$ cat config.mk
export PLATFORM = asap7
export DESIGN_NAME = lamp_sequence_monitor
export DESIGN_NICKNAME = d
export VERILOG_FILES = /design/src/rtl/lamp_sequence_monitor.sv
export SDC_FILE = /design/constraint.sdc
export NUM_CORES = 1
export LEC_CHECK = 0
export ABC_AREA = 0
export BUFFER_PORTS_ARGS = -buffer_cell BUFx2_ASAP7_75t_R
export CELL_PAD_IN_SITES_DETAIL_PLACEMENT = 0
export CELL_PAD_IN_SITES_GLOBAL_PLACEMENT = 1
export CORE_UTILIZATION = 25
export CORNER = TC
export CTS_CLUSTER_DIAMETER = 8
export DETAILED_ROUTE_END_ITERATION = 16
export GPL_ROUTABILITY_DRIVEN = 0
export HOLD_SLACK_MARGIN = 10.0
export PLACE_DENSITY_LB_ADDON = 0.08
export SYNTH_ARGS = -nofsm -noshare
export SYNTH_HDL_FRONTEND = slang
export SYNTH_SLANG_ARGS = --single-unit
$ cat constraint.sdc
# times in ps, capacitances in fF
create_clock -name clock -period 345 [get_ports clock]
set_input_delay 0 -clock clock [delete_from_list [all_inputs] [get_ports clock]]
set_output_delay 0 -clock clock [all_outputs]
set_load 2 [all_outputs]
$ cat src/rtl/lamp_sequence_monitor.sv
// rtl/lamp_sequence_monitor.sv - checks red/yellow/green lamp order, latches faults, counts cycles
module lamp_sequence_monitor #(
    parameter int MAX_HOLD = 1,
    parameter int CNT_W    = 8
) (
    input  logic             clock,
    input  logic             reset_n,
    input  logic [0:2]       light,
    input  logic             clear,
    output logic             locked,
    output logic             fault,
    output logic [1:0]       fault_code,
    output logic [CNT_W-1:0] cycle_count,
    output logic [0:2]       expected
);

    localparam int HW = $clog2(MAX_HOLD + 1) + 1;

    localparam logic [0:2] RED    = 3'b100;
    localparam logic [0:2] YELLOW = 3'b010;
    localparam logic [0:2] GREEN  = 3'b001;

    localparam logic [1:0] CODE_NONE    = 2'b00;
    localparam logic [1:0] CODE_ILLEGAL = 2'b01;
    localparam logic [1:0] CODE_ORDER   = 2'b10;
    localparam logic [1:0] CODE_STUCK   = 2'b11;

    typedef enum logic [1:0] {
        SYNC  = 2'd0,
        TRACK = 2'd1,
        FAULT = 2'd2
    } state_t;

    state_t        state;
    logic [0:2]    prev;
    logic [HW-1:0] hold;

    function automatic logic is_one_hot(input logic [0:2] s);
        return (s == RED) || (s == YELLOW) || (s == GREEN);
    endfunction

    // Successor of a one-hot code; anything else maps to 000 so it never matches.
    function automatic logic [0:2] successor(input logic [0:2] s);
        logic [0:2] n;
        n = 3'b000;
        case (s)
            RED:     n = YELLOW;
            YELLOW:  n = GREEN;
            GREEN:   n = RED;
            default: n = 3'b000;
        endcase
        return n;
    endfunction

    // Single FSM: reset beats clear, clear beats the sample taken on the same edge.
    always_ff @(posedge clock) begin
        if (!reset_n) begin
            state       <= SYNC;
            prev        <= 3'b000;
            hold        <= '0;
            locked      <= 1'b0;
            fault       <= 1'b0;
            fault_code  <= CODE_NONE;
            cycle_count <= '0;
            expected    <= 3'b000;
        end else if (clear) begin
            state      <= SYNC;
            prev       <= 3'b000;
            hold       <= '0;
            locked     <= 1'b0;
            fault      <= 1'b0;
            fault_code <= CODE_NONE;
            expected   <= 3'b000;
        end else begin
            case (state)
                SYNC: begin
                    // Power-up garbage from the controller is silently skipped.
                    if (is_one_hot(light)) begin
                        state    <= TRACK;
                        prev     <= light;
                        hold     <= HW'(1);
                        locked   <= 1'b1;
                        expected <= successor(light);
                    end
                end
                TRACK: begin
                    if (!is_one_hot(light)) begin
                        state      <= FAULT;
                        fault      <= 1'b1;
                        fault_code <= CODE_ILLEGAL;
                        locked     <= 1'b0;
                        expected   <= 3'b000;
                    end else if (light == prev) begin
                        // hold+1 > MAX_HOLD is the same as hold >= MAX_HOLD.
                        if (hold >= HW'(MAX_HOLD)) begin
                            state      <= FAULT;
                            fault      <= 1'b1;
                            fault_code <= CODE_STUCK;
                            locked     <= 1'b0;
                            expected   <= 3'b000;
                        end else if (hold != {HW{1'b1}}) begin
                            hold <= hold + HW'(1);
                        end
                    end else if (light == successor(prev)) begin
                        prev     <= light;
                        hold     <= HW'(1);
                        expected <= successor(light);
                        if (light == RED) begin
                            cycle_count <= cycle_count + CNT_W'(1);
                        end
                    end else begin
                        state      <= FAULT;
                        fault      <= 1'b1;
                        fault_code <= CODE_ORDER;
                        locked     <= 1'b0;
                        expected   <= 3'b000;
                    end
                end
                FAULT: begin
                    // Latched until clear or reset; light is ignored here.
                    state <= FAULT;
                end
                default: begin
                    state <= SYNC;
                end
            endcase
        end
    end

endmodule

==> results of run 1 <==
## state kept, by name, indices dropped and copies added, names as in the netlist
register and cells:
fault_code 2, cycle_count 8, state 2, fault 1, expected 3, prev 3
locked 1, hold 2
## power by group through the flow
stage	clock network (uW)	registers, uW	logic (uW)
3_3_place_gp	0	80.9	20.5
6_report	39.2	77.4	21.5
4_1_cts	39.7	77.4	21.8
5_1_grt	42.2	77.5	22.7
3_5_place_dp	0	80.9	20.5
2_1_floorplan	0	80.8	15.9
## final cells by class
cell class	count	share of cell area, %
clock buffer	4	1.50
inverter	27	5.36
multi-input combinational	95	46.3
sequential	22	28.8
tap	62	8.10
timing repair buffer	30	9.93
## per-stage QoR
stage / area [um2] / worst slack [ps] / power (uW) / hold slack [ps]
floorplan: 18.2 / 57.0 / 96.6 / 22.0
global placement: 21.4 / 47.4 / 101 / 34.7
detailed placement: 21.4 / 44.8 / 101 / 35.5
CTS: 22.3 / 44.4 / 139 / 12.5
global route: 22.3 / 34.8 / 142 / 13.3
finish: 22.3 / 44.2 / 138 / 12.8
## synth_stat cells
library cell / count / area [um2]
AND5x1_ASAP7_75t_R: 1 / 0.117
AND2x4_ASAP7_75t_R: 1 / 0.146
OR2x2_ASAP7_75t_R: 2 / 0.175
AOI21x1_ASAP7_75t_R: 6 / 0.700
XNOR2x2_ASAP7_75t_R: 4 / 0.642
INVx2_ASAP7_75t_R: 1 / 0.0583
DFFHQNx1_ASAP7_75t_R: 22 / 6.42
INVx1_ASAP7_75t_R: 26 / 1.14
NOR3x1_ASAP7_75t_R: 2 / 0.321
AO21x1_ASAP7_75t_R: 8 / 0.700
OR5x1_ASAP7_75t_R: 4 / 0.467
AND3x1_ASAP7_75t_R: 5 / 0.437
AO32x1_ASAP7_75t_R: 6 / 0.700
BUFx3_ASAP7_75t_R: 1 / 0.0875
MAJx2_ASAP7_75t_R: 1 / 0.131
AOI211x1_ASAP7_75t_R: 2 / 0.350
AND2x2_ASAP7_75t_R: 7 / 0.612
OR3x4_ASAP7_75t_R: 1 / 0.131
AND4x2_ASAP7_75t_R: 1 / 0.117
AO21x2_ASAP7_75t_R: 1 / 0.102
OA211x2_ASAP7_75t_R: 3 / 0.350
XOR2x2_ASAP7_75t_R: 1 / 0.160
OR3x1_ASAP7_75t_R: 7 / 0.612
BUFx2_ASAP7_75t_R: 2 / 0.146
AO211x2_ASAP7_75t_R: 1 / 0.233
OA21x2_ASAP7_75t_R: 3 / 0.306
NAND2x1_ASAP7_75t_R: 10 / 0.875
OA31x2_ASAP7_75t_R: 1 / 0.219
NAND3x1_ASAP7_75t_R: 1 / 0.160
OR4x1_ASAP7_75t_R: 4 / 0.408
NOR2x1_ASAP7_75t_R: 6 / 0.525
OR4x2_ASAP7_75t_R: 1 / 0.117
OAI21x1_ASAP7_75t_R: 1 / 0.117
AND4x1_ASAP7_75t_R: 4 / 0.408
## routing by layer
metal  up-vias  global-route usage (%)  wire [um]
M3          43                    10.3        210
M6           0                       0          0
M4          15                    1.40         16
M7           -                       0          0
M5           0                    1.38         10
M1         575                       -          -
M2         743                    9.18        161
## cells by family (layout without fill, tap and decap cells)
kind of cell	Yosys count	count (layout)
and+or+nand+nor	57	57
AOI/OAI and AO/OA	32	32
buffers and inverters	30	61
DFF	22	22
xor gates and xnor gates	5	5
adders and majority gates	1	1
## tightest hold or removal path, stage by stage
cell                delay, ps
BUFx2_ASAP7_75t_R          19
INVx2_ASAP7_75t_R          11
AND4x2_ASAP7_75t_R         17
BUFx2_ASAP7_75t_R          17
AO32x1_ASAP7_75t_R         19
## worst paths after layout
check / end / startpoint / cells past startpoint / slack, ps
setup / recovery: cycle_count[5]$_SDFFE_PN0P_ / prev[1]$_SDFFE_PP0P_ / 6 / 44
hold / removal: expected[0]$_SDFFE_PP0P_ / light[0] / 5 / 13
setup reg to reg: cycle_count[5]$_SDFFE_PN0P_ / prev[1]$_SDFFE_PP0P_ / 6 / 44
hold reg to reg: hold[0]$_SDFFE_PP0P_ / hold[0]$_SDFFE_PP0P_ / 1 / 54
==> impl_metrics.toml, run 1 <==
[status]
outcome = "finished clean"

[logic_synthesis]
yosys.area_share.simple_pct = 31.0
net_count_synth = 153
synth-adder-area-share_pct = 0.722
synth_cells = 147
synthesis.area_per_instance_um2 = 0.124
synth_xor_area_share_pct = 4.41
compound_gate_fraction_of_synth_area_pct = 20.8
synth.ff_latch_count = 22
synth_cell_type_count = 34
synth-warning-count = 1
syn_area_um2 = 18.2
combinational_family_with_the_most_area_after_synthesis = "simple AND/OR/NAND/NOR gates"
ys_seq_area_share_pct = 35.3

[timing]
max_freq_mhz = 3320
finalHoldViolations = 0
setup_viol = 0
final.min_clock_period_ps = 301
tightest_slew_ps = 80.8
timing.max_slew.rel_slack_pct = 74.8
finClkSkew_ps = 4.36
rsz0062_at_grt = "no"
finalSetupTns_ps = 0
final_min_period_over_clock_period_pct = 87.2
slew_viol_final = 0

[drt]
drcViolationCount = 0
detailroute.via_count = 1376
vias_per_cell = 5.73
routed_wire_length_per_instance_um = 1.66
drt-initial-drc-count = 16
drt.antenna.violating_nets = 0
routed_wl_um = 398
drtPass1Iterations = 2

[critical_path]
cp_data_arrival_time_ps = 342
timing.critical_path.from_type = "flip-flop"
timing.critical_path.required_ps = 386
worst_path_max_delay_cell = "DFFHQNx1_ASAP7_75t_R"
critPathKind = "flip-flop to flip-flop"
worst_path_dominant_cell_family = "simple AND/OR/NAND/NOR gates"
worstPathMaxFanout = 7
crit_chain = "INVx1, OR4x2, AO21x1, AO21x2, OR5x1, AOI21x1"
cp-end-kind = "flip-flop"
critical_path.n_buffers_inverters = 1
max_stage_delay_ps = 73

[placed_design]
place_hpwl_um = 311
placed_cells_incl_taps = 228
io_buffers = 20

[clock_network]
clk_pin_slew_worst_paths_ps = 42
cts_buffer_depth = 2
numClockSinks = 22
cts_post_setup_buffers_inserted = 0
ctsRootBufferMaster = "BUFx2_ASAP7_75t_R"
tritoncts_clock_tree = "done"
cts_hold_buffers = 8
clock_latency_of_the_later_clocked_register_in_the_worst_skew_pair_ps = 50
cts-resized-gates = 0
htree_levels = 1
tritoncts.num_buffers = 3

[global_routing]
grt.overflow.total = 0
grt_first_pass_wirelength_um = 643
grt_pass1_vias = 1352
grt_start_max_net_pins = 13
grt_usage_pct = 4.62

[floorplanning]
floorplan.rows = 31
floorplan.io_pins = 21
die_area_um2 = 111
chipHeight_um = 10.5
die_w_um = 10.5
initial_core_util_pct = 25.6
coreArea_um2 = 71.0

[power]
power.share.switching_pct = 27.7
p_leak_uw = 0.0192
combPwrFrac_pct = 15.6
power.density_mw_per_mm2 = 6190
internal_power_uw = 99.9
net_switching_power_of_the_design_uw = 38.2
ir_worst_vdd_mv = 1.24
clock_power_share_pct = 28.4
pwr-share-seq_pct = 56.0

[min_path]
worst_min_path_class = "input port to flip-flop"

[finish]
multiInputGateArea_um2 = 10.3
final_nets = 185
final_core_util_pct = 31.4
layout.filler_cells = 367
ratio_of_cells_with_drive_above_1_in_the_final_layout_pct = 35.4
area_delta_synth_final_pct = 22.7
post_layout_nonfiller_instances = 240
layout.cells.most_common = "BUFx2_ASAP7_75t_R"
ff_latch_area_um2 = 6.42
antennaDiodeCount = 0
final_cell_mix = "BUFx2_ASAP7_75t_R (31), INVx1_ASAP7_75t_R (26), DFFHQNx1_ASAP7_75t_R (22)"

[run]
max-cap-violations = 0
(Power assumes the default switching activity.)
==> inputs of run 2 (changes only) <==
CTS_BUF_LIST = BUFx2_ASAP7_75t_R   (was default)
==> run 2 against run 1 <==
  * Register-to-register slack is essentially flat
  * Largest power group unchanged
  * Critical path type unchanged
  * Hold slack lost 0.062 ps
  * Sequential power is essentially flat
  * Utilization shrank 0.082 points
  * Largest cell class unchanged
  * Fmax is essentially flat
  * Final area shrank 0.26%
  * Routed wire length is the same
==> impl_metrics.toml, run 2 (synthesis gave the netlist of run 1 again) <==
[finish]
final_cell_mix = "BUFx2_ASAP7_75t_R (31), INVx1_ASAP7_75t_R (26), DFFHQNx1_ASAP7_75t_R (22)"
area_delta_synth_final_pct = 22.4
largest_registers_ranked_by_flip_flop_count = "cycle_count x8, expected x3, prev x3"
final_nets = 185
largest_reg_flops = 8
layout.cells.most_common = "BUFx2_ASAP7_75t_R"
postLayoutCellArea_um2 = 22.2
regMostFlops = "cycle_count"
antennaDiodeCount = 0
ratio_of_cells_with_drive_above_1_in_the_final_layout_pct = 35.4

[placed_design]
io_buffers = 20
place_hpwl_um = 311
placed_cell_area_um2 = 21.4

[global_routing]
grt_first_pass_wirelength_um = 642
grt_pass1_vias = 1356
grt_usage_pct = 4.62
grt_start_max_net_pins = 13
grt.overflow.total = 0

[floorplanning]
coreArea_um2 = 71.0
initial_core_util_pct = 25.6
die_w_um = 10.5
die_area_um2 = 111
floorplan.io_pins = 21
chipHeight_um = 10.5
floorplan.rows = 31

[timing]
rsz0062_at_grt = "no"
tightest_slew_ps = 80.7
slew_viol_final = 0
finalSetupTns_ps = 0
finalHoldViolations = 0
setup_viol = 0
final_min_period_over_clock_period_pct = 87.1
finClkSkew_ps = 4.10
final.min_clock_period_ps = 301
max_freq_mhz = 3330
timing.max_slew.rel_slack_pct = 74.8

[power]
pwr-share-seq_pct = 57.7
ir_worst_vdd_mv = 1.34
net_switching_power_of_the_design_uw = 38.5
clock_power_share_pct = 26.2
power.share.switching_pct = 28.8
power.density_mw_per_mm2 = 6020
p_leak_uw = 0.0191
internal_power_uw = 95.5
combPwrFrac_pct = 16.1

[drt]
routed_wire_length_per_instance_um = 1.66
detailroute.via_count = 1370
routed_wl_um = 398
vias_per_cell = 5.71
drt.antenna.violating_nets = 0
drt-initial-drc-count = 26
drtPass1Iterations = 2
drcViolationCount = 0

[status]
outcome = "finished clean"

[clock_network]
htree_levels = 1
tritoncts_clock_tree = "done"
cts_buffer_depth = 2
clock_latency_of_the_later_clocked_register_in_the_worst_skew_pair_ps = 50
clk_pin_slew_worst_paths_ps = 42
ctsRootBufferMaster = "BUFx2_ASAP7_75t_R"
tritoncts.num_buffers = 3
numClockSinks = 22

[critical_path]
worstPathMaxFanout = 7
critical_path.n_buffers_inverters = 1
max_stage_delay_ps = 73
crit_chain = "INVx1, OR4x2, AO21x1, AO21x2, OR5x1, AOI21x1"
timing.critical_path.from_type = "flip-flop"
worst_path_max_delay_cell = "DFFHQNx1_ASAP7_75t_R"
worst_path_dominant_cell_family = "simple AND/OR/NAND/NOR gates"
timing.critical_path.required_ps = 386
cp_data_arrival_time_ps = 341
critPathKind = "flip-flop to flip-flop"
cp-end-kind = "flip-flop"

[run]
max-cap-violations = 0

[min_path]
worst_min_path_class = "input port to flip-flop"
-- run 2: changes by cell type in the layout (fill, tap and decap cells not counted) --
cell,delta
BUFx4f_ASAP7_75t_R,-1
INVx2_ASAP7_75t_R,+1
-- run 2: per-layer routing --
metal / vias up / track usage [%] / wire (um)
M7: - / 0 / 0
M6: 0 / 0 / 0
M5: 0 / 1.49 / 11
M4: 16 / 1.29 / 15
M3: 40 / 10.3 / 210
M2: 739 / 9.18 / 160
M1: 575 / - / -
-- run 2: per-stage QoR --
step / setup WS, ps / hold slack (ps) / power [uW] / cells / util (%)
finish: 44.5 / 12.7 / 134 / 240 / 31.4
global route: 34.8 / 13.3 / 138 / 240 / 31.4
CTS: 44.4 / 12.1 / 135 / 240 / 31.4
detailed placement: 44.8 / 35.5 / 101 / 228 / 30.1
global placement: 47.4 / 34.7 / 101 / 228 / 30.1
floorplan: 57.0 / 22.0 / 96.6 / 147 / -
-- run 2: worst paths after layout --
path / from / cells past startpoint / slack [ps] / end
min: light[0] / 5 / 13 / expected[0]$_SDFFE_PP0P_
max reg2reg: prev[1]$_SDFFE_PP0P_ / 6 / 44 / cycle_count[5]$_SDFFE_PN0P_
min reg2reg: hold[0]$_SDFFE_PP0P_ / 1 / 54 / hold[0]$_SDFFE_PP0P_
max: prev[1]$_SDFFE_PP0P_ / 6 / 44 / cycle_count[5]$_SDFFE_PN0P_
-- run 2: timing repair --
item                                   4_1_cts  5_1_grt
setup endpoints to repair                    0        0
endpoints found under the hold margin       14        0
setup buffers                                0        0
hold buffers                                 8        0
gates resized for setup                      0        0
-- run 2: tightest hold or removal path, delay by kind of cell --
family	cells	cell delay [ps]
simple gates	1	17
buf+inv	3	47
compound gates	1	19
-- run 2: cell type report --
| class | instances | area [um2] |
|---|---|---|
| Sequential cell | 22 | 6.42 |
| Inverter | 27 | 1.20 |
| Tap cell | 62 | 1.81 |
| Timing Repair Buffer | 30 | 2.22 |
| Clock inverter | 1 | 0.0583 |
| Multi-Input combinational cell | 95 | 10.3 |
| Fill cell | 365 | 48.7 |
| Clock buffer | 3 | 0.219 |
-- run 2: power by group through the flow --
stage                     logic [uW]  registers (uW)  clock network (uW)
after floorplan                 15.9            80.8                   0
after global placement          20.5            80.9                   0
after detailed placement        20.5            80.9                   0
after CTS                       21.8            77.4                35.7
after global routing            22.7            77.5                38.0
final                           21.5            77.4                35.1
==> inputs of run 3 (changes only) <==
ABC_AREA = 1   (was 0)
==> run 3 against run 2 <==
  * Critical path depth rose by 3
  * Critical path type unchanged
  * Critical endpoint unchanged
  * Worst setup slack got worse by 15 ps
  * Die area rose by 17%
  * Combinational power increased by 15%
  * Final area rose by 14%
  * Utilization fell by 1.8 points
  * First-iteration DRC count is 15% lower
==> impl_metrics.toml, run 3 <==
[placed_design]
placed_cell_area_um2 = 24.7
place_hpwl_um = 311
io_buffers = 20

[logic_synthesis]
synth.most_common_cell = "INVx1_ASAP7_75t_R"
synth_top_area_share_pct = 29.1
synth_async_sr_flop_share_pct = 0
synth_cell_type_count = 22
most_used_flip_flop_cell_after_synthesis = "DFFHQNx1_ASAP7_75t_R"
synth-warning-count = 1
synthesis.area_per_instance_um2 = 0.121
synth.top_cells.by_area = "DFFHQNx1_ASAP7_75t_R (29%), AOI21x1_ASAP7_75t_R (16%), NAND2x1_ASAP7_75t_R (11%), OAI21x1_ASAP7_75t_R (7.9%), INVx1_ASAP7_75t_R (6.1%)"
net_count_synth = 189
synth.ff_latch_count = 22
ys_seq_area_share_pct = 29.1
synth_largest_area_cell = "DFFHQNx1_ASAP7_75t_R"
synth.cells.most_frequent = "INVx1_ASAP7_75t_R (31), AOI21x1_ASAP7_75t_R (30), NAND2x1_ASAP7_75t_R (27)"
synth_cells = 183
syn_area_um2 = 22.1

[clock_network]
htree_levels = 1
clk_pin_slew_worst_paths_ps = 43
clock_latency_of_the_later_clocked_register_in_the_worst_skew_pair_ps = 51
tritoncts.num_buffers = 3
cts_buffer_depth = 2
cts_post_setup_buffers_inserted = 0
numClockSinks = 22
ctsRootBufferMaster = "BUFx2_ASAP7_75t_R"
tritoncts_clock_tree = "done"

[timing]
finalSetupTns_ps = 0
final_min_period_over_clock_period_pct = 91.5
finalHoldViolations = 0
slew_viol_final = 0
setup_viol = 0
finClkSkew_ps = 5.58
rsz0062_at_grt = "no"
final.min_clock_period_ps = 316
max_freq_mhz = 3170
timing.max_slew.rel_slack_pct = 65.7
tightest_slew_ps = 110
hold-worst-slack_ps = 14.1

[global_routing]
grt_use_m3_pct = 7.13
globalRoute.busiestLayer = "M2"
grt_first_pass_wirelength_um = 651
grt_usage_pct = 4.03
grt.m4_usage_pct = 1.02
grt_start_max_net_pins = 15
grt_pass1_vias = 1391
grt.overflow.total = 0
grtUsagem2_pct = 10.2

[drt]
drtPass1Iterations = 2
detailroute.via_count = 1387
drt.antenna.violating_nets = 0
routed_wire_length_per_instance_um = 1.42
drcViolationCount = 0
vias_per_cell = 5.08
routed_wl_um = 387
drt-initial-drc-count = 22

[critical_path]
max_stage_delay_ps = 89
critPathKind = "flip-flop to flip-flop"
regToRegSetupSlack_ps = 29
worstReg2RegStart = "prev[1]$_SDFFE_PP0P_"
cp_data_arrival_time_ps = 366
crit_end = "cycle_count[5]$_SDFFE_PN0P_"
timing.critical_path.required_ps = 395
worst_path_dominant_cell_family = "simple AND/OR/NAND/NOR gates"
worstPathMaxFanout = 10
worst_r2r_endpoint = "cycle_count[5]$_SDFFE_PN0P_"
worst_path_max_delay_cell = "DFFHQNx1_ASAP7_75t_R"
reg2regPathDepth = 9
crit_chain = "AND2x2, AOI21x1, NOR2x1, NOR2x1, NAND2x2, NOR2x2, NAND2x1, AOI21x1, BUFx2"
critical_path.n_buffers_inverters = 1
logic_depth_of_the_worst_path_buffers_included = 9
worst_setup_path_startpoint = "prev[1]$_SDFFE_PP0P_"
timing.critical_path.from_type = "flip-flop"
cp-end-kind = "flip-flop"

[power]
ir_worst_vdd_mv = 1.44
power.density_mw_per_mm2 = 5420
p_leak_uw = 0.0210
post-layout-total-power_uw = 137

[finish]
final_cell_mix = "INVx1_ASAP7_75t_R (31), AOI21x1_ASAP7_75t_R (30), NAND2x1_ASAP7_75t_R (27), BUFx2_ASAP7_75t_R (27), DFFHQNx1_ASAP7_75t_R (22)"
final_nets = 212
layout.filler_cells = 413
area_delta_synth_final_pct = 14.8
multiInputGateArea_um2 = 13.2
layout.cells.most_common = "INVx1_ASAP7_75t_R"
largest_reg_flops = 8
postLayoutCellArea_um2 = 25.3
ratio_of_cells_with_drive_above_1_in_the_final_layout_pct = 26.3
largest_registers_ranked_by_flip_flop_count = "cycle_count x8, expected x3, prev x3"
final_core_util_pct = 29.5
antennaDiodeCount = 0
regMostFlops = "cycle_count"
ff_latch_area_um2 = 6.42

[floorplanning]
die_w_um = 11.4
die_area_um2 = 130
chipHeight_um = 11.4
initial_core_util_pct = 25.7
floorplan.rows = 34
coreArea_um2 = 85.8
floorplan.io_pins = 21

[min_path]
worst_min_path_class = "input port to flip-flop"

[status]
outcome = "finished clean"

[run]
max-cap-violations = 0
## run 3: layout make-up
cell class	count	area share (%)
Clock buffer	3	0.864
Clock inverter	1	0.288
Inverter	35	6.28
Multi-Input combinational cell	119	52.2
Sequential cell	22	25.3
Tap cell	68	7.83
Timing Repair Buffer	25	7.25
## run 3: report_power, final
part	switching, uW	internal, uW
sequential	0.805	76.1
clock	25.2	10.3
combinational	17.2	7.63
total	43.2	94.0
## run 3: repair_timing
item                                   4_1_cts  5_1_grt
endpoints found under the hold margin       20        0
gates resized for setup                      0        0
hold buffers                                 4        0
## run 3: per-layer routing
metal	vias to the layer above	routed length, um	part of all wire (%)
M7	-	0	0
M6	0	0	0
M5	0	13	3.4
M4	16	13	3.4
M3	38	172	44
M2	730	187	48
M1	603	-	-
## run 3: worst reg2reg max path, delay by kind of cell, from the launching register on
| family | cells | stage delay (ps) |
|---|---|---|
| buffers and inverters | 1 | 24 |
| AND/OR/NAND/NOR | 6 | 182 |
| flip-flops | 1 | 89 |
| AO/OA/AOI/OAI | 2 | 22 |
## run 3: worst min-delay path by stage
| stage | startpoint | endpoint | slack (ps) | cells after the start |
|---|---|---|---|---|
| 2_1_floorplan | reset_n | cycle_count[0]$_SDFFE_PN0P_ | 30 | 2 |
| 3_3_place_gp | hold[0]$_SDFFE_PP0P_ | hold[0]$_SDFFE_PP0P_ | 52 | 1 |
| 3_5_place_dp | hold[0]$_SDFFE_PP0P_ | hold[0]$_SDFFE_PP0P_ | 53 | 1 |
| 4_1_cts | light[1] | expected[0]$_SDFFE_PP0P_ | 13 | 5 |
| 5_1_grt | light[1] | expected[0]$_SDFFE_PP0P_ | 16 | 5 |
| 6_report | light[1] | expected[0]$_SDFFE_PP0P_ | 14 | 5 |
## run 3: kinds of logic after synthesis
| logic type | Yosys count | share of synthesized area (%) |
|---|---|---|
| simple gates | 63 | 28.3 |
| flops | 22 | 29.1 |
| compound gates | 46 | 24.2 |
| xor+xnor | 10 | 7.40 |
| buf+inv | 42 | 11.0 |
## run 3: stage by stage
stage	cells	setup WS, ps
floorplan	183	79.2
CTS	273	27.3
global placement	265	54.2
finish	273	29.4
global route	273	12.9
detailed placement	265	54.0
